`config.mk`:
```
export PLATFORM = ihp-sg13g2
export DESIGN_NAME = riscv_control
export DESIGN_NICKNAME = d
export VERILOG_FILES = /design/src/rtl/riscv_control_pkg.sv /design/src/rtl/riscv_alu_decode.sv /design/src/rtl/riscv_control.sv
export SDC_FILE = /design/constraint.sdc
export NUM_CORES = 1
export LEC_CHECK = 0
export ABC_AREA = 1
export CAP_MARGIN = 20
export CORE_AREA = 18 18 81 84
export CTS_BUF_LIST = sg13g2_buf_4 sg13g2_buf_8
export DETAILED_ROUTE_END_ITERATION = 10
export DIE_AREA = 0 0 99 102
export DONT_BUFFER_PORTS = 1
export PLACE_DENSITY = 0.4
export SLEW_MARGIN = 20
export SYNTH_ARGS = -nofsm -noshare
export SYNTH_HDL_FRONTEND = slang
export SYNTH_SLANG_ARGS = --single-unit
```
`constraint.sdc`:
```
create_clock -name clk -period 1.2 [get_ports clk]
set_clock_uncertainty 0.1 [all_clocks]
set_input_delay 0.24 -clock clk [delete_from_list [all_inputs] [get_ports clk]]
set_output_delay 0.24 -clock clk [all_outputs]
set_load 0.005 [all_outputs]
```
`src/rtl/riscv_control_pkg.sv`:
```
// control_pkg: fixed encodings shared by the RV32I main decoder.
//   - opcode values and the opcode classification helper
//   - ALU operation codes driven on operation_sel
//   - imm_sel one-hot bit positions
//   - PC-generator, ALU-B, writeback and memory-size select encodings
// Optional feature macro used by the decoder: RISCV_CONTROL_ILLEGAL_NOP_EN
package control_pkg;

    localparam logic [6:0] OPC_R      = 7'b0110011;
    localparam logic [6:0] OPC_I      = 7'b0010011;
    localparam logic [6:0] OPC_LOAD   = 7'b0000011;
    localparam logic [6:0] OPC_STORE  = 7'b0100011;
    localparam logic [6:0] OPC_BRANCH = 7'b1100011;
    localparam logic [6:0] OPC_JAL    = 7'b1101111;
    localparam logic [6:0] OPC_JALR   = 7'b1100111;
    localparam logic [6:0] OPC_LUI    = 7'b0110111;
    localparam logic [6:0] OPC_AUIPC  = 7'b0010111;

    typedef enum logic [3:0] {
        CLS_NONE, CLS_R, CLS_I, CLS_LOAD, CLS_STORE,
        CLS_BRANCH, CLS_JAL, CLS_JALR, CLS_LUI, CLS_AUIPC
    } op_class_e;

    localparam logic [3:0] ALU_ADD  = 4'h0;
    localparam logic [3:0] ALU_SUB  = 4'h1;
    localparam logic [3:0] ALU_SLL  = 4'h2;
    localparam logic [3:0] ALU_SLT  = 4'h3;
    localparam logic [3:0] ALU_SLTU = 4'h4;
    localparam logic [3:0] ALU_XOR  = 4'h5;
    localparam logic [3:0] ALU_SRL  = 4'h6;
    localparam logic [3:0] ALU_SRA  = 4'h7;
    localparam logic [3:0] ALU_OR   = 4'h8;
    localparam logic [3:0] ALU_AND  = 4'h9;
    localparam logic [3:0] ALU_EQ   = 4'hA;
    localparam logic [3:0] ALU_NE   = 4'hB;
    localparam logic [3:0] ALU_LT   = 4'hC;
    localparam logic [3:0] ALU_GE   = 4'hD;
    localparam logic [3:0] ALU_LTU  = 4'hE;
    localparam logic [3:0] ALU_GEU  = 4'hF;

    localparam int IMM_I = 0;
    localparam int IMM_S = 1;
    localparam int IMM_B = 2;
    localparam int IMM_U = 3;
    localparam int IMM_J = 4;

    localparam logic [1:0] PCG_SEQ  = 2'b00;
    localparam logic [1:0] PCG_IMM  = 2'b01;
    localparam logic [1:0] PCG_HOLD = 2'b10;

    localparam logic [1:0] SRC_B_RS2  = 2'b00;
    localparam logic [1:0] SRC_B_IMM  = 2'b01;
    localparam logic [1:0] SRC_B_FOUR = 2'b10;

    localparam logic [1:0] WB_ALU  = 2'b00;
    localparam logic [1:0] WB_LOAD = 2'b01;
    localparam logic [1:0] WB_UIMM = 2'b10;

    localparam logic [1:0] SIZE_WORD = 2'b10;

    // func3[1:0]=11 has no size of its own; it is treated as a word access.
    function automatic logic [1:0] mem_size(input logic [2:0] f3);
        return (f3[1:0] == 2'b11) ? SIZE_WORD : f3[1:0];
    endfunction

    function automatic op_class_e classify(input logic [6:0] opcode);
        case (opcode)
            OPC_R:      return CLS_R;
            OPC_I:      return CLS_I;
            OPC_LOAD:   return CLS_LOAD;
            OPC_STORE:  return CLS_STORE;
            OPC_BRANCH: return CLS_BRANCH;
            OPC_JAL:    return CLS_JAL;
            OPC_JALR:   return CLS_JALR;
            OPC_LUI:    return CLS_LUI;
            OPC_AUIPC:  return CLS_AUIPC;
            default:    return CLS_NONE;
        endcase
    endfunction

endpackage

```
`src/rtl/riscv_alu_decode.sv`:
```
// riscv_alu_decode: ALU operation select from opcode class, func3 and the
// alternate-op bit (instr[30]).
//   op_class      in  opcode class (control_pkg::op_class_e)
//   func3         in  instr[14:12]
//   alt           in  instr[30]
//   operation_sel out ALU op code
module riscv_alu_decode
    import control_pkg::*;
(
    input  op_class_e  op_class,
    input  logic [2:0] func3,
    input  logic       alt,
    output logic [3:0] operation_sel
);

    always_comb begin
        operation_sel = ALU_ADD;
        case (op_class)
            CLS_R, CLS_I: begin
                case (func3)
                    3'b000: operation_sel = (alt && op_class == CLS_R) ? ALU_SUB : ALU_ADD;
                    3'b001: operation_sel = ALU_SLL;
                    3'b010: operation_sel = ALU_SLT;
                    3'b011: operation_sel = ALU_SLTU;
                    3'b100: operation_sel = ALU_XOR;
                    3'b101: operation_sel = alt ? ALU_SRA : ALU_SRL;
                    3'b110: operation_sel = ALU_OR;
                    default: operation_sel = ALU_AND;
                endcase
            end
            CLS_BRANCH: begin
                // 010/011 have no branch meaning; they fall back to EQ/NE via func3[0].
                case (func3)
                    3'b100: operation_sel = ALU_LT;
                    3'b101: operation_sel = ALU_GE;
                    3'b110: operation_sel = ALU_LTU;
                    3'b111: operation_sel = ALU_GEU;
                    default: operation_sel = func3[0] ? ALU_NE : ALU_EQ;
                endcase
            end
            default: operation_sel = ALU_ADD;
        endcase
    end

endmodule

```
`src/rtl/riscv_control.sv`:
```
// riscv_control: RV32I main decoder for the single-cycle datapath.
//   clk, rst_n                       clock, async active-low reset
//   opcode/func3/func7               instruction fields (func3[4:3] and func7 except bit 3 ignored)
//   branch_result                    ALU compare result, bit 0 = taken
//   size_sel                         memory access size
//   operation_sel                    ALU op
//   enable_write                     register-file write enable
//   PC_genrator_sel                  PC+4 / PC+imm / hold
//   imm_sel                          one-hot immediate format
//   rs2_or_imm_or_4                  ALU B select
//   PC_or_Address                    next PC from PC generator or JALR target
//   PC_or_rs1                        ALU A select
//   ALU_or_load_or_immShiftedBy12    writeback select
// Optional: RISCV_CONTROL_ILLEGAL_NOP_EN makes illegal sub-encodings decode as NOP.
//
// run | meaning
// ----+-------------------------------------------------------
//  0  | in/just out of reset: hold PC, everything else NOP
//  1  | decoding instructions combinationally
module riscv_control
    import control_pkg::*;
(
    input  logic        clk,
    input  logic        rst_n,
    input  logic [6:0]  opcode,
    input  logic [4:0]  func3,
    input  logic [4:0]  func7,
    input  logic [31:0] branch_result,
    output logic [1:0]  size_sel,
    output logic [3:0]  operation_sel,
    output logic        enable_write,
    output logic [1:0]  PC_genrator_sel,
    output logic [31:0] imm_sel,
    output logic [1:0]  rs2_or_imm_or_4,
    output logic        PC_or_Address,
    output logic        PC_or_rs1,
    output logic [1:0]  ALU_or_load_or_immShiftedBy12
);

    logic       run;
    logic       run_next;
    logic       illegal;
    logic [2:0] f3;
    logic       alt;
    logic [3:0] alu_op;
    op_class_e  op_class;
    logic       unused_bits;

    assign f3          = func3[2:0];
    assign alt         = func7[3];
    assign op_class    = classify(opcode);
    assign unused_bits = ^{func3[4:3], func7[4], func7[2:0], branch_result[31:1]};

    riscv_alu_decode u_alu_decode (
        .op_class      (op_class),
        .func3         (f3),
        .alt           (alt),
        .operation_sel (alu_op)
    );

    always_ff @(posedge clk or negedge rst_n) begin
        if (!rst_n) run <= 1'b0;
        else        run <= run_next;
    end

    always_comb begin
        run_next = 1'b1;
    end

`ifdef RISCV_CONTROL_ILLEGAL_NOP_EN
    always_comb begin
        illegal = 1'b0;
        case (op_class)
            CLS_R:      illegal = alt && (f3 != 3'b000) && (f3 != 3'b101);
            CLS_I:      illegal = alt && (f3 == 3'b001);
            CLS_LOAD:   illegal = (f3 == 3'b011) || (f3 == 3'b110) || (f3 == 3'b111);
            CLS_STORE:  illegal = (f3 >= 3'b011);
            CLS_BRANCH: illegal = (f3 == 3'b010) || (f3 == 3'b011);
            CLS_JALR:   illegal = (f3 != 3'b000);
            default:    illegal = 1'b0;
        endcase
    end
`else
    assign illegal = 1'b0;
`endif

    always_comb begin
        size_sel                      = SIZE_WORD;
        operation_sel                 = alu_op;
        enable_write                  = 1'b0;
        PC_genrator_sel               = PCG_SEQ;
        imm_sel                       = '0;
        rs2_or_imm_or_4               = SRC_B_RS2;
        PC_or_Address                 = 1'b0;
        PC_or_rs1                     = 1'b0;
        ALU_or_load_or_immShiftedBy12 = WB_ALU;

        if (!run) begin
            operation_sel   = ALU_ADD;
            PC_genrator_sel = PCG_HOLD;
        end else if (illegal) begin
            operation_sel = ALU_ADD;
        end else begin
            case (op_class)
                CLS_R: enable_write = 1'b1;
                CLS_I: begin
                    enable_write     = 1'b1;
                    rs2_or_imm_or_4  = SRC_B_IMM;
                    imm_sel[IMM_I]   = 1'b1;
                end
                CLS_LOAD: begin
                    enable_write                  = 1'b1;
                    rs2_or_imm_or_4               = SRC_B_IMM;
                    imm_sel[IMM_I]                = 1'b1;
                    ALU_or_load_or_immShiftedBy12 = WB_LOAD;
                    size_sel                      = mem_size(f3);
                end
                CLS_STORE: begin
                    rs2_or_imm_or_4 = SRC_B_IMM;
                    imm_sel[IMM_S]  = 1'b1;
                    size_sel        = mem_size(f3);
                end
                CLS_BRANCH: begin
                    imm_sel[IMM_B]  = 1'b1;
                    PC_genrator_sel = branch_result[0] ? PCG_IMM : PCG_SEQ;
                end
                CLS_JAL: begin
                    enable_write    = 1'b1;
                    PC_or_rs1       = 1'b1;
                    rs2_or_imm_or_4 = SRC_B_FOUR;
                    imm_sel[IMM_J]  = 1'b1;
                    PC_genrator_sel = PCG_IMM;
                end
                CLS_JALR: begin
                    enable_write    = 1'b1;
                    PC_or_rs1       = 1'b1;
                    rs2_or_imm_or_4 = SRC_B_FOUR;
                    imm_sel[IMM_I]  = 1'b1;
                    PC_or_Address   = 1'b1;
                end
                CLS_LUI: begin
                    enable_write                  = 1'b1;
                    imm_sel[IMM_U]                = 1'b1;
                    ALU_or_load_or_immShiftedBy12 = WB_UIMM;
                end
                CLS_AUIPC: begin
                    enable_write    = 1'b1;
                    PC_or_rs1       = 1'b1;
                    rs2_or_imm_or_4 = SRC_B_IMM;
                    imm_sel[IMM_U]  = 1'b1;
                end
                default: operation_sel = ALU_ADD;
            endcase
        end
    end

endmodule

```
==> results.cfg, run 1 <==
[sta]
fmax_ghz = 0.843
period_needed_ps = 1190
worst_slack_ps = 13.3
slew_headroom_pct = 94.0
finalMaxSlewViolations = 0
post-route-period-util_pct = 98.9
setup_viol = 0
hold_viol_final = 0
drv_fanout = 0
worstMarginPinSlew_ps = 151
rsz0062_at_grt = yes

[final_layout]
n_fill_cell = 316
top_register = run
design_area_um2 = 991
drive_gt1_share_pct = 17.2
finalNetCount = 169
largest_reg_flops = 1
final-seq-area_um2 = 49.0
diodes = 0
final_cell_mix = 27 x tielo, 14 x buf_1, 13 x nand2_1, 10 x nor2_1, 9 x inv_1
layout_commonest_cell = tielo
largestRegisters = run x1
utilization_pct = 24.7
multi_input_area_um2 = 532
area_delta_synth_final_pct = 13.7

[global_route]
metal4_usage_pct = 0
grt_usage_pct = 3.41
antenna_found_initial = 0
gr-usage-metal2_pct = 9.69
grt_pass1_wl_um = 3870
gr-max-usage-layer = Metal2
grt_max_degree = 7
grt_pass1_vias = 531
metal3_usage_pct = 4.50
globalRouteOverflowTotal = 0

[placed_design]
dpl_cell_area_um2 = 936
port_buffers = 0
dp_slack_ps = 3.99
gp_congestion = 0.508
hpwl_um = 2480

[pwr]
cell_internal_pwr_uw = 58.8
power_uw = 94.4
netSwitchingFraction_pct = 37.5
power.density_nw_per_um2 = 95.3
power_frac_seq_pct = 49.5
peakVddDrop_uv = 1450
pg_seq_uw = 46.7
leakagePower_uw = 0.185
p_switching_uw = 35.4
comb_power_share_pct = 50.3
powerComb_uw = 47.5
top_power_group = combinational logic

[detailed_routing]
drt-initial-drc-count = 18
wl_um = 2700
vias = 496
via_per_inst = 4.28
routedWlPerCell_um = 23.3
ant_nets = 0
drtPass1Iterations = 4
drc = 0

[worst_hold_path]
hold_path.class = primary input to asynchronous set/reset pin

[worst_setup_path]
crit_path_start_kind = primary input
cp.arrival_ps = 850
cp_max_fo = 3
crit_path_end_kind = primary output
crit_top_cell = nand2_2
required_ps = 860
setup.worst_path.class = primary input to primary output
path_cells = nand2_2, nor3_2, inv_2, nor2_2, nand2_2, buf_1, o21ai_1
slowest_delay_ps = 130
worst_path_max_delay_cell = nor3_2

[floorplanning]
initial_core_util_pct = 21.7
die_height_um = 102
n_tap_cell = 0
rows = 17
core-area_um2 = 4010
die_w_um = 99
ios = 98
dieArea_um2 = 10100

[synth]
ys_seq_elements = 1
avgSynthCellArea_um2 = 8.54
synth_area_um2 = 871
yosys.cell_types.count = 21
syn_inst = 102
synth-seq-area-share_pct = 5.63
yosys_warnings = 1

[job]
drv_cap = 0

[run_status]
status = finished clean

[clocking]
clkTransAtPathRegs_ps = 0
## stage by stage
stage	setup TNS, ps	hold slack [ps]	cells
floorplan	0	237	128
global placement	0	237	111
detailed placement	0	237	111
CTS	0	237	111
global route	-216	237	116
finish	0	237	116
## how the worst max path moves through the flow
stage,start,endpoint,slack (ps),depth (start not counted)
floorplan,opcode[0],PC_genrator_sel[0],80,7
global placement,opcode[0],imm_sel[0],9,6
detailed placement,opcode[0],operation_sel[0],4,9
CTS,opcode[0],operation_sel[0],2,9
global route,opcode[0],operation_sel[0],-60,9
finish,opcode[0],operation_sel[1],10,7
## critical path, delay by kind of cell
family,cells,cell delay [ps]
AO/OA/AOI/OAI,1,130
buffers and inverters,2,140
AND/OR/NAND/NOR,4,330
## power groups by stage
stage	Sequential [uW]	Combinational [uW]	Clock, uW
after CTS	46.6	42.4	0
after global routing	46.8	56.5	0
after detailed placement	46.6	42.3	0
after floorplan	46.5	50.9	0
after global placement	46.6	42.2	0
## per-layer routing
metal,routed length (um),vias up
Metal1,-,291
Metal2,1660,205
Metal3,1040,0
Metal4,0,0
Metal5,0,-
## cell families after synthesis
logic type	share of synthesized area, %
DFF	5.63
AOI/OAI and AO/OA	13.1
and+or+nand+nor	46.5
other	1.67
buffers and inverters	33.1
## final cells by class
type,instances,share of cell area (%)
Inverter,14,9.71
Timing Repair Buffer,15,11.2
Sequential cell,1,4.95
Tie cell,28,20.5
Multi-Input combinational cell,58,53.7
## cell usage after synthesis, drive strengths merged
| cell | n | area, um2 |
|---|---|---|
| a22oi | 1 | 10.8 |
| nor2b | 1 | 12.7 |
| nor4 | 1 | 10.9 |
| nand3 | 5 | 45.4 |
| nor3 | 4 | 43.5 |
| inv | 14 | 92.5 |
| buf | 27 | 196 |
| nand2 | 19 | 156 |
| tielo | 1 | 7.26 |
| nor2 | 15 | 123 |
| a21oi | 3 | 27.2 |
| tiehi | 1 | 7.26 |
| a21o | 1 | 12.7 |
| nand3b | 1 | 12.7 |
| dfrbpq | 1 | 49.0 |
| o21ai | 7 | 63.5 |
## repair_timing
item | CTS | global route
endpoints found under the setup margin | 0 | 12
hold buffers | 0 | 0
setup buffers | 0 | 5
resized for setup | 0 | 6
No activity file was read; power rests on OpenSTA's default activity.
==> run 2: changes to the inputs <==
Settings changed: PLACE_DENSITY 0.4 to 0.46, SYNTH_HIERARCHICAL from default to 1.
==> run 2 against run 1 <==
Net effect: the flow now finishes with violations (setup timing); total power is 23% higher; core utilization rose by 9.0 points; via count is 31% higher; cell area rose by 36%; setup slack got worse by 320 ps; sequential share of layout area down 1.3 points; critical endpoint is now operation_sel[0]; highest routed layer is now Metal4.
==> results.cfg, run 2 <==
[synth]
synth_area_um2 = 1070
synth_comb_area_leader = simple AND/OR/NAND/NOR gates
synth_compound_gate_area_share_pct = 10.3
synth_commonest_cells = 27 x buf_1, 12 x nand2_1, 11 x nand2_2, 10 x inv_1, 10 x nor2_1
synth_top_area_share_pct = 18.2
avgSynthCellArea_um2 = 9.03
ys.flop_type = dfrbpq_1
synthXorXnorAreaFrac_pct = 0
synth-seq-area-share_pct = 4.56
synthSimpleGateAreaFrac_pct = 56.1
syn_inst = 119
yosys_warnings = 4
ys_top_cells_by_area = buf_1 18%, nand2_2 11%, nand2_1 8.1%, nor2_1 6.8%, nor3_2 6.1%
yosysMostFrequentCell = buf_1
ys_seq_elements = 1
yosys.area.top_type = buf_1
synth_mux_area_share_pct = 0
yosys.cell_types.count = 26

[worst_setup_path]
crit_path_end = operation_sel[0]
cp_max_fo = 4
crit_path_start_kind = primary input
setup.worst_path.class = primary input to primary output
crit_path_end_kind = primary output
required_ps = 860
crit_start = opcode[0]
cp.arrival_ps = 1170

[placed_design]
port_buffers = 0
gp_congestion = 0.520
hpwl_um = 2590
dp_slack_ps = -354

[global_route]
metal3_usage_pct = 5.65
grt_pass1_wl_um = 4540
antenna_found_initial = 0
grt_usage_pct = 3.85
globalRouteOverflowTotal = 0
grt_max_degree = 8
gr-max-usage-layer = Metal2
metal4_usage_pct = 0.0470
gr-usage-metal2_pct = 10.2
grt_pass1_vias = 710

[detailed_routing]
vias = 648
routedWlPerCell_um = 20.1
via_per_inst = 4.47
ant_nets = 0
drc = 0
wl_um = 2920
drtPass1Iterations = 4
drt-initial-drc-count = 20

[clocking]
clkTransAtPathRegs_ps = 0

[final_layout]
largest_reg_flops = 1
finalNetCount = 198
n_fill_cell = 292
drive_gt1_share_pct = 38.6
final_cell_mix = 27 x tielo, 20 x buf_1, 15 x nand2_2, 10 x inv_1, 9 x nor2_2
area_delta_synth_final_pct = 25.8
top_register = run
layout_commonest_cell = tielo
diodes = 0
final-seq-area_um2 = 49.0
multi_input_area_um2 = 786
largestRegisters = run x1

[pwr]
pg_seq_uw = 47.6
power_frac_seq_pct = 41.0
cell_internal_pwr_uw = 71.5
p_switching_uw = 44.2
comb_power_share_pct = 58.8
power.density_nw_per_um2 = 85.8
netSwitchingFraction_pct = 38.2
peakVddDrop_uv = 495
powerComb_uw = 68.2
leakagePower_uw = 0.167
top_power_group = combinational logic

[sta]
rsz0062_at_grt = yes
drv_fanout = 0
hold-worst-slack_ps = 237
setup_viol = 9
period_needed_ps = 1510
worstMarginPinSlew_ps = 207
fmax_ghz = 0.662
slew_headroom_pct = 91.8
worst_slack_ps = -311
hold_viol_final = 0
post-route-period-util_pct = 126
finalMaxSlewViolations = 0

[floorplanning]
die_height_um = 102
core-area_um2 = 4010
die_w_um = 99
initial_core_util_pct = 26.8
ios = 98
rows = 17
n_tap_cell = 0
dieArea_um2 = 10100

[job]
drv_cap = 0

[run_status]
violations = setup timing
status = finished with violations

[worst_hold_path]
hold_path.class = primary input to asynchronous set/reset pin
run 2: cell families after synthesis:
group                  Yosys count
AOI/OAI and AO/OA               11
buffers and inverters           43
DFF                              1
other                            2
and+or+nand+nor                 62
run 2: repair_timing:
item,CTS,global route
setup buffers,9,5
hold buffers,0,0
pin swaps,6,8
gates resized for setup,12,14
endpoints found under the hold margin,0,0
endpoints found under the setup margin,8,17
run 2: through the flow:
| step | instance area (um2) | cells | utilization (%) | TNS (ps) | power, uW |
|---|---|---|---|---|---|
| floorplan | 1260 | 145 | - | -899 | 108 |
| global placement | 1230 | 140 | 30.6 | -1140 | 104 |
| detailed placement | 1230 | 140 | 30.6 | -1370 | 104 |
| CTS | 1330 | 148 | 33.1 | -1780 | 108 |
| global route | 1350 | 145 | 33.7 | -2120 | 126 |
| finish | 1350 | 145 | 33.7 | -1260 | 116 |
run 2: per-layer routing:
layer   vias up  routed length, um  share of wire (%)
Metal5        -                  0                  0
Metal4        0                 68                2.3
Metal3       14               1290                 44
Metal2      273               1560                 53
Metal1      361                  -                  -
run 2: worst max-delay path: stages:
cell and delay, ps:
nand2_2 60, nor3_2 150, nand2_2 80, nand4_1 90, inv_4 40, nor2_2 60, inv_2 50, nor3_2 90
nand2b_2 120, nand2_2 50, nand2_2 30, nor2b_2 110
run 2: worst min path at each step:
stage	endpoint	slack [ps]	depth (start not counted)
2_1_floorplan	run	240	0
5_1_grt	run	240	0
4_1_cts	run	240	0
3_5_place_dp	run	240	0
3_3_place_gp	run	240	0
6_report	run	240	0
run 2: area by class of cell:
class,instances,area share (%)
Tie cell,28,15.0
Multi-Input combinational cell,73,58.1
Inverter,16,7.79
Timing Repair Buffer,27,15.4
Sequential cell,1,3.62
run 2: power by group through the flow:
stage / Clock [uW] / Combinational [uW] / Sequential, uW
2_1_floorplan: 0 / 61.3 / 46.8
3_3_place_gp: 0 / 56.4 / 47.6
3_5_place_dp: 0 / 56.6 / 47.5
4_1_cts: 0 / 60.7 / 47.6
5_1_grt: 0 / 77.8 / 47.8
==> run 3: changes to the inputs <==
Clock period 1.2 ns to 1.9 ns, I/O delays scaled along.
==> run 3 against run 2 <==
Net effect: the run now ends clean; total power fell by 42%; flip-flop and latch count unchanged; first-iteration DRC count rose by 95%; largest cell class unchanged; highest routed layer is now Metal3; sequential power down 37%; core utilization shrank 4.8 points.
==> results.cfg, run 3 (synthesized netlist as in run 2, its figures left out) <==
[final_layout]
area_delta_synth_final_pct = 7.77
top_register = run
final_cell_mix = 27 x tielo, 13 x nand2_2, 10 x nand2_1, 9 x nor2_1, 9 x inv_1
largest_reg_flops = 1
layout_commonest_cell = tielo
drive_gt1_share_pct = 33.6
n_fill_cell = 293
finalNetCount = 178
fin_cells = 125
diodes = 0
largestRegisters = run x1

[detailed_routing]
routedWlPerCell_um = 22.2
vias = 592
drc = 0
via_per_inst = 4.74
drtPass1Iterations = 3
ant_nets = 0
drt-initial-drc-count = 39
wl_um = 2780

[placed_design]
port_buffers = 0
dp_slack_ps = 11.1
gp_congestion = 0.529
hpwl_um = 2540
place_inst = 120

[worst_setup_path]
crit_cells = 13
worst_path_max_delay_cell = nor2b_2
required_ps = 1420
setup.worst_path.class = primary input to primary output
crit_start = opcode[1]
crit_path_start_kind = primary input
cp.arrival_ps = 1380
slowest_delay_ps = 130
crit_path_end_kind = primary output
critPathBufInv = 4
crit_family = simple AND/OR/NAND/NOR gates
path_cells = nand2_2, nor3_2, buf_2, nand2_2, nand4_1, inv_4, nor2_2, inv_2, nor3_2, buf_1, o21ai_1, o21ai_1, nor2b_2
cp_max_fo = 4

[sta]
period_needed_ps = 1860
hold_viol_final = 0
fin_tns_setup_ps = 0
worst_slack_ps = 35.1
hold-worst-slack_ps = 377
fmax_ghz = 0.536
drv_fanout = 0
setup_viol = 0
slew_headroom_pct = 91.6
post-route-period-util_pct = 98.2
finalMaxSlewViolations = 0
rsz0062_at_grt = yes
worstMarginPinSlew_ps = 212

[floorplanning]
ios = 98
dieArea_um2 = 10100
die_w_um = 99
die_height_um = 102
rows = 17
core-area_um2 = 4010
initial_core_util_pct = 26.8
n_tap_cell = 0

[pwr]
peakVddDrop_uv = 654
powerComb_uw = 37.6
pg_seq_uw = 29.9
leakagePower_uw = 0.179
power.density_nw_per_um2 = 58.4
comb_power_share_pct = 55.6
netSwitchingFraction_pct = 38.2
power_uw = 67.7
cell_internal_pwr_uw = 41.6
top_power_group = combinational logic
power_frac_seq_pct = 44.2
p_switching_uw = 25.8

[run_status]
status = finished clean

[global_route]
grt_max_degree = 8
grt_pass1_vias = 585
grt_usage_pct = 3.55
globalRouteOverflowTotal = 0
grt_pass1_wl_um = 4130
antenna_found_initial = 0

[clocking]
clkTransAtPathRegs_ps = 0

[job]
drv_cap = 0

[worst_hold_path]
hold_path.class = primary input to asynchronous set/reset pin
[run 3: cell types whose count changed in the layout (fill, tap and decap cells not counted), sizes merged]
cell / change
buf: -20
[run 3: final cells by class]
class | count | area, um2 | area share (%)
inverter | 16 | 103 | 8.93
multi-input combinational | 73 | 749 | 64.7
sequential | 1 | 49.0 | 4.23
tie | 28 | 203 | 17.6
timing repair buffer | 7 | 52.6 | 4.55
[run 3: routing by layer]
metal	vias up	wire length, um	GRT usage (%)	share of wire, %
Metal5	-	0	0	0
Metal4	0	0	0	0
Metal3	0	1280	5.61	46
Metal2	271	1490	8.89	54
Metal1	321	-	-	-
[run 3: worst max-delay path by stage]
| stage | to | slack, ps |
|---|---|---|
| floorplan | operation_sel[0] | 160 |
| global placement | operation_sel[0] | 50 |
| detailed placement | operation_sel[0] | 10 |
| CTS | operation_sel[0] | 10 |
| global route | operation_sel[1] | -60 |
| finish | operation_sel[1] | 40 |
[run 3: what timing repair did]
action	4_1_cts	5_1_grt
gates resized for setup	0	9
setup endpoints to repair	0	4
hold buffers	0	0
setup buffers	0	5
[run 3: through the flow]
stage / util, % / cell area [um2]
after floorplan: - / 1260
after global placement: 27.0 / 1080
after detailed placement: 27.0 / 1080
after CTS: 27.0 / 1080
after global routing: 28.9 / 1160
final: 28.9 / 1160
[run 3: power groups by stage]
stage                     logic, uW  registers [uW]  clock network (uW)
after global routing           43.8            30.0                   0
after floorplan                38.8            29.6                   0
after CTS                      31.8            29.9                   0
after global placement         31.5            30.0                   0
after detailed placement       31.7            29.9                   0
